## src/rtl/lane_unpacker.sv

```systemverilog
// lane_unpacker: splits a packed NUM_LANES x LANE_W word into one lane per cycle,
// checks the lane-0 header and keeps a saturating count of bad-header words.
// Optional feature: define LANE_UNPACKER_SKIP_ZERO_EN to suppress all-zero lanes
// above lane 0. The default build emits every lane.
module lane_unpacker #(
  parameter int unsigned LANE_W    = 12,
  parameter int unsigned NUM_LANES = 3,
  parameter int unsigned IDX_W     = 2
) (
  input  logic                        clk,
  input  logic                        rst_n,
  input  logic                        in_valid,
  output logic                        in_ready,
  input  logic [NUM_LANES*LANE_W-1:0] in_data,
  output logic                        out_valid,
  input  logic                        out_ready,
  output logic [LANE_W-1:0]           out_lane,
  output logic [IDX_W-1:0]            out_idx,
  output logic                        out_last,
  output logic                        out_hdr_err,
  output logic [7:0]                  err_cnt
);

  localparam int unsigned DATA_W = NUM_LANES * LANE_W;
  localparam int unsigned CNT_W  = IDX_W + 1;

  typedef enum logic {
    IDLE = 1'b0,
    SEND = 1'b1
  } state_t;

  state_t                state_q, state_d;
  logic [DATA_W-1:0]     word_q, word_d;
  logic [LANE_W-1:0]     lane_q, lane_d;
  logic [IDX_W-1:0]      idx_q, idx_d;
  logic                  last_q, last_d;
  logic                  hdr_err_q, hdr_err_d;
  logic [7:0]            err_cnt_q, err_cnt_d;

  logic [NUM_LANES-1:0]  cap_mask;
  logic [NUM_LANES-1:0]  word_mask;
  logic                  cap_last;
  logic [IDX_W-1:0]      adv_idx;
  logic                  adv_last;
  logic [LANE_W-1:0]     adv_lane;
  logic                  hdr_bad;
  logic                  out_accept;
  logic                  word_done;
  logic                  capture;

  // First emitted lane above 'from' according to the emit mask; NUM_LANES if none.
  function automatic logic [CNT_W-1:0] next_idx(input logic [NUM_LANES-1:0] mask,
                                                 input logic [IDX_W-1:0]     from);
    next_idx = CNT_W'(NUM_LANES);
    for (int k = int'(NUM_LANES) - 1; k >= 1; k--) begin
      if (k > int'(from) && mask[k]) next_idx = CNT_W'(k);
    end
  endfunction

  // Which lanes of the incoming and captured words get emitted.
  always_comb begin
    cap_mask  = '1;
    word_mask = '1;
`ifdef LANE_UNPACKER_SKIP_ZERO_EN
    for (int k = 1; k < int'(NUM_LANES); k++) begin
      cap_mask[k]  = |in_data[k*LANE_W +: LANE_W];
      word_mask[k] = |word_q[k*LANE_W +: LANE_W];
    end
`endif
  end

  // Lane sequencing, header check and handshake decode.
  always_comb begin
    cap_last   = (next_idx(cap_mask, '0) == CNT_W'(NUM_LANES));
    adv_idx    = IDX_W'(next_idx(word_mask, idx_q));
    adv_last   = (next_idx(word_mask, adv_idx) == CNT_W'(NUM_LANES));
    adv_lane   = word_q[int'(adv_idx)*LANE_W +: LANE_W];
    hdr_bad    = !((in_data[LANE_W-1 -: 2] == 2'b00) && in_data[LANE_W-3]);
    out_accept = (state_q == SEND) && out_ready;
    word_done  = out_accept && last_q;
    in_ready   = (state_q == IDLE) || word_done;
    capture    = in_valid && in_ready;
  end

  // Next-state for the FSM, output registers and error counter.
  always_comb begin
    state_d   = state_q;
    word_d    = word_q;
    lane_d    = lane_q;
    idx_d     = idx_q;
    last_d    = last_q;
    hdr_err_d = hdr_err_q;
    err_cnt_d = err_cnt_q;

    if (capture) begin
      state_d   = SEND;
      word_d    = in_data;
      lane_d    = in_data[LANE_W-1:0];
      idx_d     = '0;
      last_d    = cap_last;
      hdr_err_d = hdr_bad;
    end else if (word_done) begin
      state_d   = IDLE;
    end else if (out_accept) begin
      lane_d    = adv_lane;
      idx_d     = adv_idx;
      last_d    = adv_last;
      hdr_err_d = 1'b0;
    end

    if (out_accept && (idx_q == '0) && hdr_err_q && (err_cnt_q != 8'hFF)) begin
      err_cnt_d = err_cnt_q + 8'd1;
    end
  end

  // State and output registers; reset discards any in-flight word.
  always_ff @(posedge clk or negedge rst_n) begin
    if (!rst_n) begin
      state_q   <= IDLE;
      word_q    <= '0;
      lane_q    <= '0;
      idx_q     <= '0;
      last_q    <= 1'b0;
      hdr_err_q <= 1'b0;
      err_cnt_q <= 8'h00;
    end else begin
      state_q   <= state_d;
      word_q    <= word_d;
      lane_q    <= lane_d;
      idx_q     <= idx_d;
      last_q    <= last_d;
      hdr_err_q <= hdr_err_d;
      err_cnt_q <= err_cnt_d;
    end
  end

  assign out_valid   = (state_q == SEND);
  assign out_lane    = lane_q;
  assign out_idx     = idx_q;
  assign out_last    = last_q;
  assign out_hdr_err = hdr_err_q;
  assign err_cnt     = err_cnt_q;

endmodule

```

## config.mk

```make
export PLATFORM = ihp-sg13g2
export DESIGN_NAME = lane_unpacker
export DESIGN_NICKNAME = d
export VERILOG_FILES = /design/src/rtl/lane_unpacker.sv
export SDC_FILE = /design/constraint.sdc
export NUM_CORES = 1
export LEC_CHECK = 0
export ABC_AREA = 1
export BUFFER_PORTS_ARGS = -buffer_cell sg13g2_buf_2
export CAP_MARGIN = 30
export CORE_MARGIN = 24
export CORE_UTILIZATION = 55
export CTS_CLUSTER_DIAMETER = 40
export DETAILED_ROUTE_END_ITERATION = 12
export PLACE_DENSITY = 0.85
export SLEW_MARGIN = 30
export SYNTH_ARGS = -nofsm -noshare
export SYNTH_HDL_FRONTEND = slang
export SYNTH_SLANG_ARGS = --single-unit
```

## constraint.sdc

```tcl
create_clock -name clk -period 2.6 [get_ports clk]
set_input_delay 0.13 -clock clk [delete_from_list [all_inputs] [get_ports clk]]
set_output_delay 0.13 -clock clk [all_outputs]
set_load 0.03 [all_outputs]
```

-- Word-level counts from Yosys, hierarchy flattened
Cells that the tools add are included.
- add/subtract/negate cells: 1
- multiply operators: 1
- order comparisons: 4
- equality and inequality tests: 3
- shift-type cells: 1
- multiplexer cells: 18
- bitwise gates (word level): 1
- reductions and logical operators: 14
- operators by type and width (cell ; number):
    12-bit 2-to-1 mux ; 3
    36-bit by 7-bit indexed part select with 12-bit output ; 1
    1-bit 2-to-1 mux ; 10
    8-bit by 1-bit adder with 8-bit output, second input constant ; 1
    2-bit 2-to-1 mux ; 4
    8-bit inequality test, second input constant ; 1
    1-bit logical AND ; 7
    1-bit by 2-bit greater-than comparator with 1-bit output, first input constant ; 2
    2-bit greater-than comparator, first input constant ; 2
    2-bit zero test ; 2
    2-bit by 2-bit multiplier with 4-bit output, second input constant ; 1
    2-bit nonzero test ; 2
    3-bit by 2-bit equality test with 1-bit output, second input constant ; 1
    3-bit 2-to-1 mux ; 1
    2-bit by 1-bit inequality test with 1-bit output, second input constant ; 1
    2-bit AND reduction ; 1
    1-bit zero test ; 1
    1-bit logical OR ; 1
    1-bit inverter ; 1
- bits in registers: 61
- output and inout bits: 26

-- Longest topological paths before layout
Gate-level depths: netlist (run 1).
- word-level depth: 10
- depth in mapped cells: 9
- gate-level depth less buffers: 8

-- Least setup slack after synthesis (run 1)
Ideal clock, no wire load.
- kind: reg-to-reg
- start point: register idx_q[1], in the netlist out_idx[1]
- end point: register lane_q[11], in the netlist out_lane[11]
- setup time: 117 ps
- data arrival time: 1176 ps
- data required time: 2483 ps
- setup slack: 1307 ps
- stages on the path, launching flop included: 10
- clock period less this slack: 1293 ps
- cell sequence: dfrbpq_1 -> inv_2 -> o21ai_1 -> nand2_2 -> inv_1 -> nor2_1 -> inv_2 -> buf_8 -> nand2_1 -> nand2_1
- cells in the longest elaborated chain, start to end: 8
- elaborated cells on any way between the ends: 9
- classes of those cells: 1 x mul; 2 x order compare; 1 x shift; 5 x mux
- RTL lines (what ; line ; text):
    from (decl) ; 35 ; logic [IDX_W-1:0] idx_q, idx_d;
    from (signal assigned) ; 130 ; idx_q <= idx_d;
    2-bit greater-than comparator ; 56 ; if (k > int'(from) && mask[k]) next_idx = CNT_W'(k);
    1-bit 2-to-1 mux ; 56 ;
    2-bit 2-to-1 mux (*) ; 56 ;
    2-bit by 2-bit multiplier with 4-bit output (*) ; 77 ; adv_lane = word_q[int'(adv_idx)*LANE_W +: LANE_W];
    36-bit by 7-bit indexed part select with 12-bit output (*) ; 77 ;
    12-bit 2-to-1 mux (*) ; 104 ; end else if (out_accept) begin
    12-bit 2-to-1 mux (*) ; 102 ; end else if (word_done) begin
    12-bit 2-to-1 mux (*) ; 95 ; if (capture) begin
    to (signal assigned) ; 129 ; lane_q <= lane_d;
    to (decl) ; 34 ; logic [LANE_W-1:0] lane_q, lane_d;
Every way passes the cells marked *; elsewhere a longest branch is shown, timed or not. The select of a mux whose other input is x is not followed.
A chain may end at the register's enable or synchronous reset.

-- Final worst setup path (run 1)
- start point: register idx_q[1], in the netlist out_idx[1]
- end point: register lane_q[7], in the netlist out_lane[7]
Same word-level chain as after synthesis.

==> results of run 1 <==
-- sequential cells by signal, summed over array words and instances, names as in the netlist --
signal / cells
out_idx: 2
out_valid: 1
out_hdr_err: 1
err_cnt: 8
word_q: 24
out_lane: 12
-- worst max-delay path: stages, from the launching register on --
cell	delay [ns]
dfrbpq_1	0.24
inv_2	0.06
o21ai_1	0.19
nand2_2	0.15
buf_1	0.16
buf_1	0.17
buf_1	0.18
o21ai_1	0.13
nand2_1	0.07
nand2_1	0.03
-- per-stage QoR --
step           area [µm²]  setup slack [ns]  total power, µW  hold WS (ns)
4_1_cts              4830              1.13             2640        0.0531
3_5_place_dp         4700              1.16             2360         0.286
2_1_floorplan        4120              1.31             2110         0.217
6_report             4830              1.11             2620        0.0654
5_1_grt              4830             0.982             2770        0.0377
3_3_place_gp         4700              1.23             2330         0.283
-- synthesized netlist by cell type, drive strengths merged --
| master | count | area [µm²] |
|---|---|---|
| xor2 | 1 | 14.5 |
| nor3 | 3 | 41.7 |
| nor2 | 16 | 120 |
| nand3b | 1 | 12.7 |
| nand2b | 1 | 9.07 |
| dfrbpq | 48 | 2350 |
| a22oi | 4 | 43.4 |
| and2 | 1 | 9.07 |
| a221oi | 1 | 14.5 |
| o21ai | 29 | 263 |
| a21oi | 10 | 90.7 |
| inv | 34 | 189 |
| mux2 | 12 | 218 |
| nand2 | 63 | 461 |
| nand3 | 11 | 99.8 |
| nor2b | 1 | 9.07 |
| buf | 11 | 142 |
| xnor2 | 2 | 29.0 |
-- layout by cell type (no fill, tap or decap) --
cell / instances
a21oi_1: 10
xor2_1: 1
a221oi_1: 1
nor2b_1: 1
buf_2: 65
mux2_1: 12
nand2_1: 62
nand2b_1: 1
nor2_1: 15
buf_4: 9
and2_1: 1
inv_2: 2
a22oi_1: 4
buf_1: 19
nor3_1: 1
inv_1: 32
o21ai_1: 29
dfrbpq_1: 48
xnor2_1: 2
nand3b_1: 1
nor3_2: 2
nor2_2: 1
nand3_1: 11
nand2_2: 1
-- final timing paths --
| path | end | depth (start not counted) |
|---|---|---|
| max | out_lane[7] | 9 |
| min | word_q[34] | 3 |
| max reg2reg | out_lane[7] | 9 |
| min reg2reg | word_q[28] | 2 |
| max in group asynchronous | word_q[13] | 4 |
| min in group asynchronous | out_lane[5] | 1 |
-- routing by layer --
layer	vias up	GRT usage, %	wire length, µm	part of all wire, %
Metal5	-	0	0	0
Metal4	0	0	253	3.2
Metal3	44	9.09	3370	42
Metal2	804	16.8	4330	54
Metal1	999	-	-	-
-- power by group --
| part | switching, µW | internal (µW) | total (µW) |
|---|---|---|---|
| sequential | 99.6 | 1420 | 1520 |
| clock | 149 | 127 | 276 |
| combinational | 512 | 311 | 823 |
-- cells by family after synthesis --
family                 after synthesis  synth area share, %
AO/OA/AOI/OAI                       44                 10.0
buffers and inverters               45                 8.02
AND/OR/NAND/NOR                     97                 18.5
multiplexers                        12                 5.29
flip-flops                          48                 57.1
XOR/XNOR                             3                 1.06
-- cell type report --
class | instances | area (µm²)
inverters | 34 | 189
repair buffers | 84 | 728
fillers | 352 | 2350
flip-flops and latches | 48 | 2350
clock buffers | 9 | 131
multi-input cells | 156 | 1440
==> results.json, run 1 <==
{
  "die-area_mm2": 0.0181,
  "cts_tree": "built",
  "cts_resized": 0,
  "fp-row-count": 22,
  "ys_seq_area_share_pct": 57.1,
  "finalSetupViolations": 0,
  "fin_setup_tns_ns": 0,
  "ys_types": 25,
  "coreArea_mm2": 0.00719,
  "power_density_mw_per_mm2": 541,
  "cts_root_buf": "buf_4",
  "end_kind": "flip-flop",
  "worstPathArrival_ns": 1.60,
  "path_class": "flip-flop to flip-flop",
  "grt_util_all_layers_pct": 6.24,
  "worst_pin_slew_ns": 0.307,
  "grt_first_pass_wirelength_um": 12300,
  "finalHoldViolations": 0,
  "grt_overflow_total": 0,
  "via_count": 1847,
  "antenna_left": 0,
  "final_nets": 373,
  "drc_errors": 0,
  "drtIter0Drc": 115,
  "drv_fanout": 0,
  "rrSetupSlack_ns": 1.11,
  "vias_per_cell": 5.58,
  "fin_crit_sh_pct": 57.2,
  "instances_no_fill": 331,
  "worstReg2RegStart": "out_idx[1]",
  "ios": 66,
  "critPathLaunch": "out_idx[1]",
  "clk_pin_slew_ns": 0.05,
  "syn-cell-area_mm2": 0.00412,
  "fin_skew_ns": 0.00452,
  "post_drt_wl_per_cell_um": 24.0,
  "cts_max_level": 3,
  "syn_to_final_growth_pct": 17.4,
  "yosys_warnings": 1,
  "place_inst": 322,
  "post-route-util_pct": 67.3,
  "gp_congestion": 0.520,
  "critPathMaxFanout": 8,
  "postCtsSetupBuffers": 0,
  "clockBufferDepth": 2,
  "drive_above_1_share_pct": 24.2,
  "maxSlewViolCount": 0,
  "start_util_pct": 57.3,
  "maxCapViolCount": 0,
  "io_buffers": 65,
  "hold_path_class": "input pin to flip-flop",
  "clock_sinks": 48,
  "leakagePower_uw": 0.177,
  "synthCells": 249,
  "status": "finished, final reports clean",
  "rsz0062_at_grt": "no",
  "worstPathRequired_ns": 2.72,
  "drt_first_pass_iters": 4,
  "final.min_clock_period_ns": 1.49,
  "hpwl_um": 6590,
  "holdBufCountCts": 0,
  "dieHeight_um": 135,
  "grt_pass1_vias": 1875,
  "dieWidth_um": 135,
  "wl_um": 7960,
  "syn_nets": 289,
  "fmax_mhz": 673,
  "taps": 0,
  "ys_seq_elements": 48,
  "crit_path_start_kind": "flip-flop",
  "peakVddDrop_uv": 4800,
  "antenna_found_initial": 0,
  "relSlewSlack_pct": 87.8,
  "cts_buffers": 9,
  "grt_max_degree": 9,
  "min_from": "in_data[34]",
  "insertion_delay_ns": 0.23,
  "antennaDiodeCount": 0,
  "avgSynthCellArea_um2": 16.5
}
Note: power is estimated with default switching activity, not from simulation.
==> run 2, diff against run 1 <==
--- a/config.mk
+++ b/config.mk
@@ -9,10 +9,10 @@
 export BUFFER_PORTS_ARGS = -buffer_cell sg13g2_buf_2
 export CAP_MARGIN = 30
 export CORE_MARGIN = 24
-export CORE_UTILIZATION = 55
+export CORE_UTILIZATION = 47
 export CTS_CLUSTER_DIAMETER = 40
 export DETAILED_ROUTE_END_ITERATION = 12
-export PLACE_DENSITY = 0.85
+export PLACE_DENSITY = 0.78
 export SLEW_MARGIN = 30
 export SYNTH_ARGS = -nofsm -noshare
 export SYNTH_HDL_FRONTEND = slang
==> constraint.sdc (replaced) <==
create_clock -name clk -period 1.3 [get_ports clk]
set_input_delay 0.065 -clock clk [delete_from_list [all_inputs] [get_ports clk]]
set_output_delay 0.065 -clock clk [all_outputs]
set_load 0.03 [all_outputs]
==> run 2 against run 1 <==
Effect of this change:
- via count increased by 2.0%
- cell count increased by 6.9%
- maximum frequency increased by 30%
- critical path type unchanged
- setup slack got worse by 0.95 ns
- routed wire length increased by 2.9%
- sequential cell count unchanged
- clock skew increased by 0.0011 ns
- power increased by 100%
- register-to-register slack got worse by 0.95 ns
- global-route usage decreased by 0.41 points
==> results.json, run 2 (synthesized netlist as in run 1, its figures left out) <==
{
  "relSlewSlack_pct": 91.0,
  "fp-row-count": 24,
  "grt.busiest_layer": "Metal2",
  "postCtsSetupBuffers": 0,
  "final.min_clock_period_ns": 1.14,
  "globalRoutemetal2Util_pct": 15.4,
  "path_class": "flip-flop to flip-flop",
  "die-area_mm2": 0.0200,
  "finalHoldViolations": 0,
  "vias_per_cell": 5.32,
  "whs_path_depth": 3,
  "cts_max_level": 3,
  "grt_max_degree": 9,
  "seq_power_share_pct": 57.6,
  "clockBufferDepth": 2,
  "worstReg2RegStart": "out_idx[1]",
  "largest_reg_flops": 24,
  "leakagePower_uw": 0.238,
  "r2r-end": "out_idx[0]",
  "comb_power_share_pct": 31.9,
  "wl_um": 8190,
  "fin_setup_tns_ns": 0,
  "place_inst": 334,
  "r2r_cells": 9,
  "gp_congestion": 0.525,
  "power_density_mw_per_mm2": 1040,
  "p_sw_share_pct": 29.0,
  "antennaDiodeCount": 0,
  "fmax_mhz": 878,
  "grtUsagemetal4_pct": 0,
  "finalSetupViolations": 0,
  "cts_buffers": 9,
  "holdBufCountCts": 3,
  "start_util_pct": 48.7,
  "top_register": "word_q",
  "drc_errors": 0,
  "fin_skew_ns": 0.00558,
  "rrSetupSlack_ns": 0.16,
  "maxSlewViolCount": 0,
  "switching_power_uw": 1530,
  "end_kind": "flip-flop",
  "insertion_delay_ns": 0.23,
  "critPathMaxFanout": 7,
  "final_common_cell": "buf_2",
  "drtIter0Drc": 69,
  "instances_no_fill": 354,
  "dieWidth_um": 142,
  "worstPathArrival_ns": 1.25,
  "holdPathEnd": "word_q[24]",
  "drive_above_1_share_pct": 22.9,
  "hold_path_class": "input pin to flip-flop",
  "status": "finished, final reports clean",
  "p_int_uw": 3760,
  "cts_tree": "built",
  "fillers": 462,
  "peakVddDrop_uv": 10500,
  "grt_use_metal3_pct": 8.71,
  "maxCapViolCount": 0,
  "grt_util_all_layers_pct": 5.83,
  "worstPathRequired_ns": 1.41,
  "taps": 0,
  "via_count": 1884,
  "syn_to_final_growth_pct": 23.9,
  "pwr-share-clk_pct": 10.5,
  "grt_first_pass_wirelength_um": 12500,
  "ios": 66,
  "drv_fanout": 0,
  "final_cell_mix": "buf_2, nand2_1, dfrbpq_1, inv_1, buf_1",
  "clk_pin_slew_ns": 0.05,
  "antenna_found_initial": 0,
  "antenna_left": 0,
  "drt_first_pass_iters": 4,
  "min_from": "in_data[24]",
  "fin_crit_sh_pct": 87.7,
  "crit_path_start_kind": "flip-flop",
  "cts_resized": 0,
  "hpwl_um": 6680,
  "dieHeight_um": 142,
  "final_nets": 396,
  "io_buffers": 65,
  "grt_overflow_total": 0,
  "clock_sinks": 48,
  "cts_root_buf": "buf_4",
  "grt_pass1_vias": 1953,
  "rsz0062_at_grt": "no",
  "worst_pin_slew_ns": 0.225,
  "post_drt_wl_per_cell_um": 23.1,
  "coreArea_mm2": 0.00845
}
-- run 2: cell types whose count changed in the layout (fill, tap and decap cells not counted), sizes merged --
cell	before	now
buf	93	105
dlygate4sd3	0	11
-- run 2: power groups by stage --
stage | clock, µW | sequential, µW | combinational [µW]
final | 554 | 3050 | 1690
after global routing | 621 | 3110 | 1880
after CTS | 568 | 3060 | 1690
after detailed placement | 0 | 3080 | 1670
after global placement | 0 | 3070 | 1650
after floorplan | 0 | 3250 | 961
-- run 2: stage by stage --
step | total power, µW | util [%] | worst slack (ns) | hold slack (ns) | cell area [µm²]
floorplan | 4210 | - | 0.00725 | 0.152 | 4120
finish | 5290 | 60.4 | 0.160 | 0.0172 | 5100
CTS | 5320 | 58.8 | 0.165 | 0.000973 | 4970
detailed placement | 4750 | 56.7 | 0.183 | 0.235 | 4790
global placement | 4720 | 56.7 | 0.231 | 0.229 | 4790
global route | 5610 | 60.4 | 0.0247 | 0.000223 | 5100
-- run 2: how the worst max path moves through the flow --
stage	startpoint	slack, ns	depth (start not counted)	endpoint
after global placement	out_idx[1]	0.23	8	out_lane[4]
final	out_idx[1]	0.16	9	out_idx[0]
after floorplan	out_idx[1]	0.007	9	out_lane[11]
after CTS	out_idx[1]	0.17	9	out_idx[0]
after global routing	out_idx[1]	0.02	9	out_idx[0]
after detailed placement	out_idx[1]	0.18	9	out_idx[0]
-- run 2: area by class of cell --
| cell class | count | area [µm²] | area share [%] |
|---|---|---|---|
| flip-flops and latches | 48 | 2350 | 46.1 |
| multi-input cells | 156 | 1440 | 28.1 |
| repair buffers | 107 | 996 | 19.5 |
| inverters | 34 | 189 | 3.70 |
| clock buffers | 9 | 131 | 2.56 |
-- run 2: per-layer routing --
layer,up-vias,part of all wire (%),wire (µm)
Metal1,1046,-,-
Metal2,802,56,4550
Metal3,36,43,3500
Metal4,0,1.7,141
Metal5,-,0,0
-- run 2: critical path, cell delays in order, from the launching register on --
cell and delay [ns]:
dfrbpq_1 0.24, inv_2 0.06, o21ai_1 0.14, nand2_2 0.10, inv_1 0.08, nor2_1 0.06
buf_1 0.10, buf_1 0.13, nand2_1 0.06, o21ai_1 0.05
==> run 3, diff against run 2 <==
--- a/config.mk
+++ b/config.mk
@@ -12,6 +12,7 @@
 export CORE_UTILIZATION = 47
 export CTS_CLUSTER_DIAMETER = 40
 export DETAILED_ROUTE_END_ITERATION = 12
+export GPL_TIMING_DRIVEN = 0
 export PLACE_DENSITY = 0.78
 export SLEW_MARGIN = 30
 export SYNTH_ARGS = -nofsm -noshare
==> run 3 against run 2 <==
Effect of this change:
- die area stayed put
- setup slack worse by 0.066 ns
- first-iteration DRC count rose by 96%
- register-to-register slack got worse by 0.07 ns
- utilization increased by 2.9 points
- cell count up 4.0%
- combinational power up 8%
- sequential share of layout area shrank 2.1 points
- routed wire length is 9.2% higher
- global-route usage grew 0.54 points
- critical path type unchanged
- largest power group unchanged
- highest routed layer unchanged
==> results.json, run 3 (synthesized netlist as in run 1, its figures left out) <==
{
  "clock_sinks": 48,
  "r2r_cells": 8,
  "fp-row-count": 24,
  "worstReg2RegStart": "out_idx[1]",
  "fin_skew_ns": 0.00360,
  "cts_tree": "built",
  "grt_overflow_total": 0,
  "fmax_mhz": 829,
  "final_common_cell": "buf_2",
  "fin_crit_sh_pct": 92.7,
  "antenna_found_initial": 0,
  "power_density_mw_per_mm2": 1010,
  "maxCapViolCount": 0,
  "leakagePower_uw": 0.231,
  "grt_pass1_vias": 2007,
  "drv_fanout": 0,
  "grt_max_degree": 9,
  "final_cell_mix": "buf_2, nand2_1, dfrbpq_1, inv_1, o21ai_1",
  "grt_first_pass_wirelength_um": 13600,
  "critPathLaunch": "out_idx[1]",
  "relSlewSlack_pct": 89.5,
  "clockBufferDepth": 2,
  "crit_path_max_incr_delay_ns": 0.22,
  "fin_hold_ws_ns": 0.0262,
  "dieHeight_um": 142,
  "min_from": "in_data[16]",
  "worstPathArrival_ns": 1.31,
  "cts_max_level": 3,
  "drc_errors": 0,
  "finalSetupViolations": 0,
  "cts_root_buf": "buf_4",
  "path_class": "flip-flop to flip-flop",
  "worst_pin_slew_ns": 0.263,
  "drtIter0Drc": 135,
  "wl_um": 8950,
  "antennaDiodeCount": 0,
  "insertion_delay_ns": 0.23,
  "top_register": "word_q",
  "gp_congestion": 0.510,
  "dr_wl_metal3_um": 3800,
  "final_nets": 410,
  "hpwl_um": 7060,
  "largest_reg_flops": 24,
  "vias_per_cell": 5.31,
  "worstPathRequired_ns": 1.41,
  "wl_metal4_um": 258,
  "instances_no_fill": 368,
  "syn_to_final_growth_pct": 29.9,
  "rrSetupSlack_ns": 0.09,
  "crit_path_start_kind": "flip-flop",
  "grt_util_all_layers_pct": 6.37,
  "peakVddDrop_uv": 9270,
  "via_count": 1955,
  "r2r-end": "word_q[31]",
  "clk_pin_slew_ns": 0.04,
  "place_inst": 332,
  "maxSlewViolCount": 0,
  "die-area_mm2": 0.0200,
  "hold_path_class": "input pin to flip-flop",
  "io_buffers": 65,
  "ios": 66,
  "final.min_clock_period_ns": 1.21,
  "finalHoldViolations": 0,
  "worstPathCellList": "inv_2 -> o21ai_1 -> nand2_2 -> buf_4 -> buf_2 -> buf_4 -> buf_2 -> a21oi_1",
  "end_kind": "flip-flop",
  "critPathMaxFanout": 8,
  "cp-endpoint": "word_q[31]",
  "drt_first_pass_iters": 4,
  "critPathSlowestCell": "dfrbpq_2",
  "coreArea_mm2": 0.00845,
  "post_drt_wl_per_cell_um": 24.3,
  "wl_metal2_um": 4890,
  "dieWidth_um": 142,
  "antenna_left": 0,
  "status": "finished, final reports clean",
  "cts_buffers": 9,
  "start_util_pct": 48.7,
  "drive_above_1_share_pct": 25.5,
  "taps": 0
}
-- run 3: layer usage --
layer | global-route usage, % | up-vias | part of all wire [%]
Metal1 | - | 1071 | -
Metal2 | 16.4 | 852 | 55
Metal3 | 9.55 | 32 | 42
Metal4 | 0.375 | 0 | 2.9
Metal5 | 0 | - | 0
-- run 3: area by class of cell --
cell class | instances | area, µm²
fillers | 431 | 3100
flip-flops and latches | 48 | 2350
plain buffers | 11 | 142
multi-input cells | 156 | 1440
clock buffers | 9 | 131
inverters | 34 | 189
repair buffers | 110 | 1100
-- run 3: worst max-delay path, delay by kind of cell, from the launching register on --
family	cells	cell delay (ns)
buf+inv	5	0.52
simple gates	1	0.12
flops	1	0.22
compound gates	2	0.22
-- run 3: what timing repair did --
action,CTS,global route
hold endpoints to repair,3,16
pin swaps,1,3
setup buffers,1,7
endpoints found under the setup margin,15,23
hold buffers,3,16
gates resized for setup,4,2
-- run 3: worst min path at each step --
| stage | to | cells after the start | slack [ns] |
|---|---|---|---|
| 2_1_floorplan | out_idx[1] | 1 | 0.15 |
| 3_3_place_gp | out_idx[1] | 2 | 0.23 |
| 3_5_place_dp | word_q[33] | 3 | 0.24 |
| 4_1_cts | word_q[26] | 3 | 0.001 |
| 5_1_grt | word_q[16] | 2 | 0.001 |
| 6_report | word_q[16] | 2 | 0.03 |
-- run 3: power breakdown --
part | internal (µW) | switching, µW | total, µW
logic | 763 | 1070 | 1830
registers | 2830 | 201 | 3040
clock network | 254 | 303 | 557
-- run 3: metrics by stage --
stage	setup TNS [ns]	instance area (µm²)	utilization [%]	power, µW	setup WS, ns
detailed placement	-1.24	4840	57.3	4840	-0.155
global placement	0	4710	55.7	4730	0.201
CTS	0	5030	59.6	5420	0.00327
floorplan	0	4120	-	4210	0.00725
global route	-0.00211	5350	63.3	5760	-0.00132
finish	0	5350	63.3	5430	0.0944
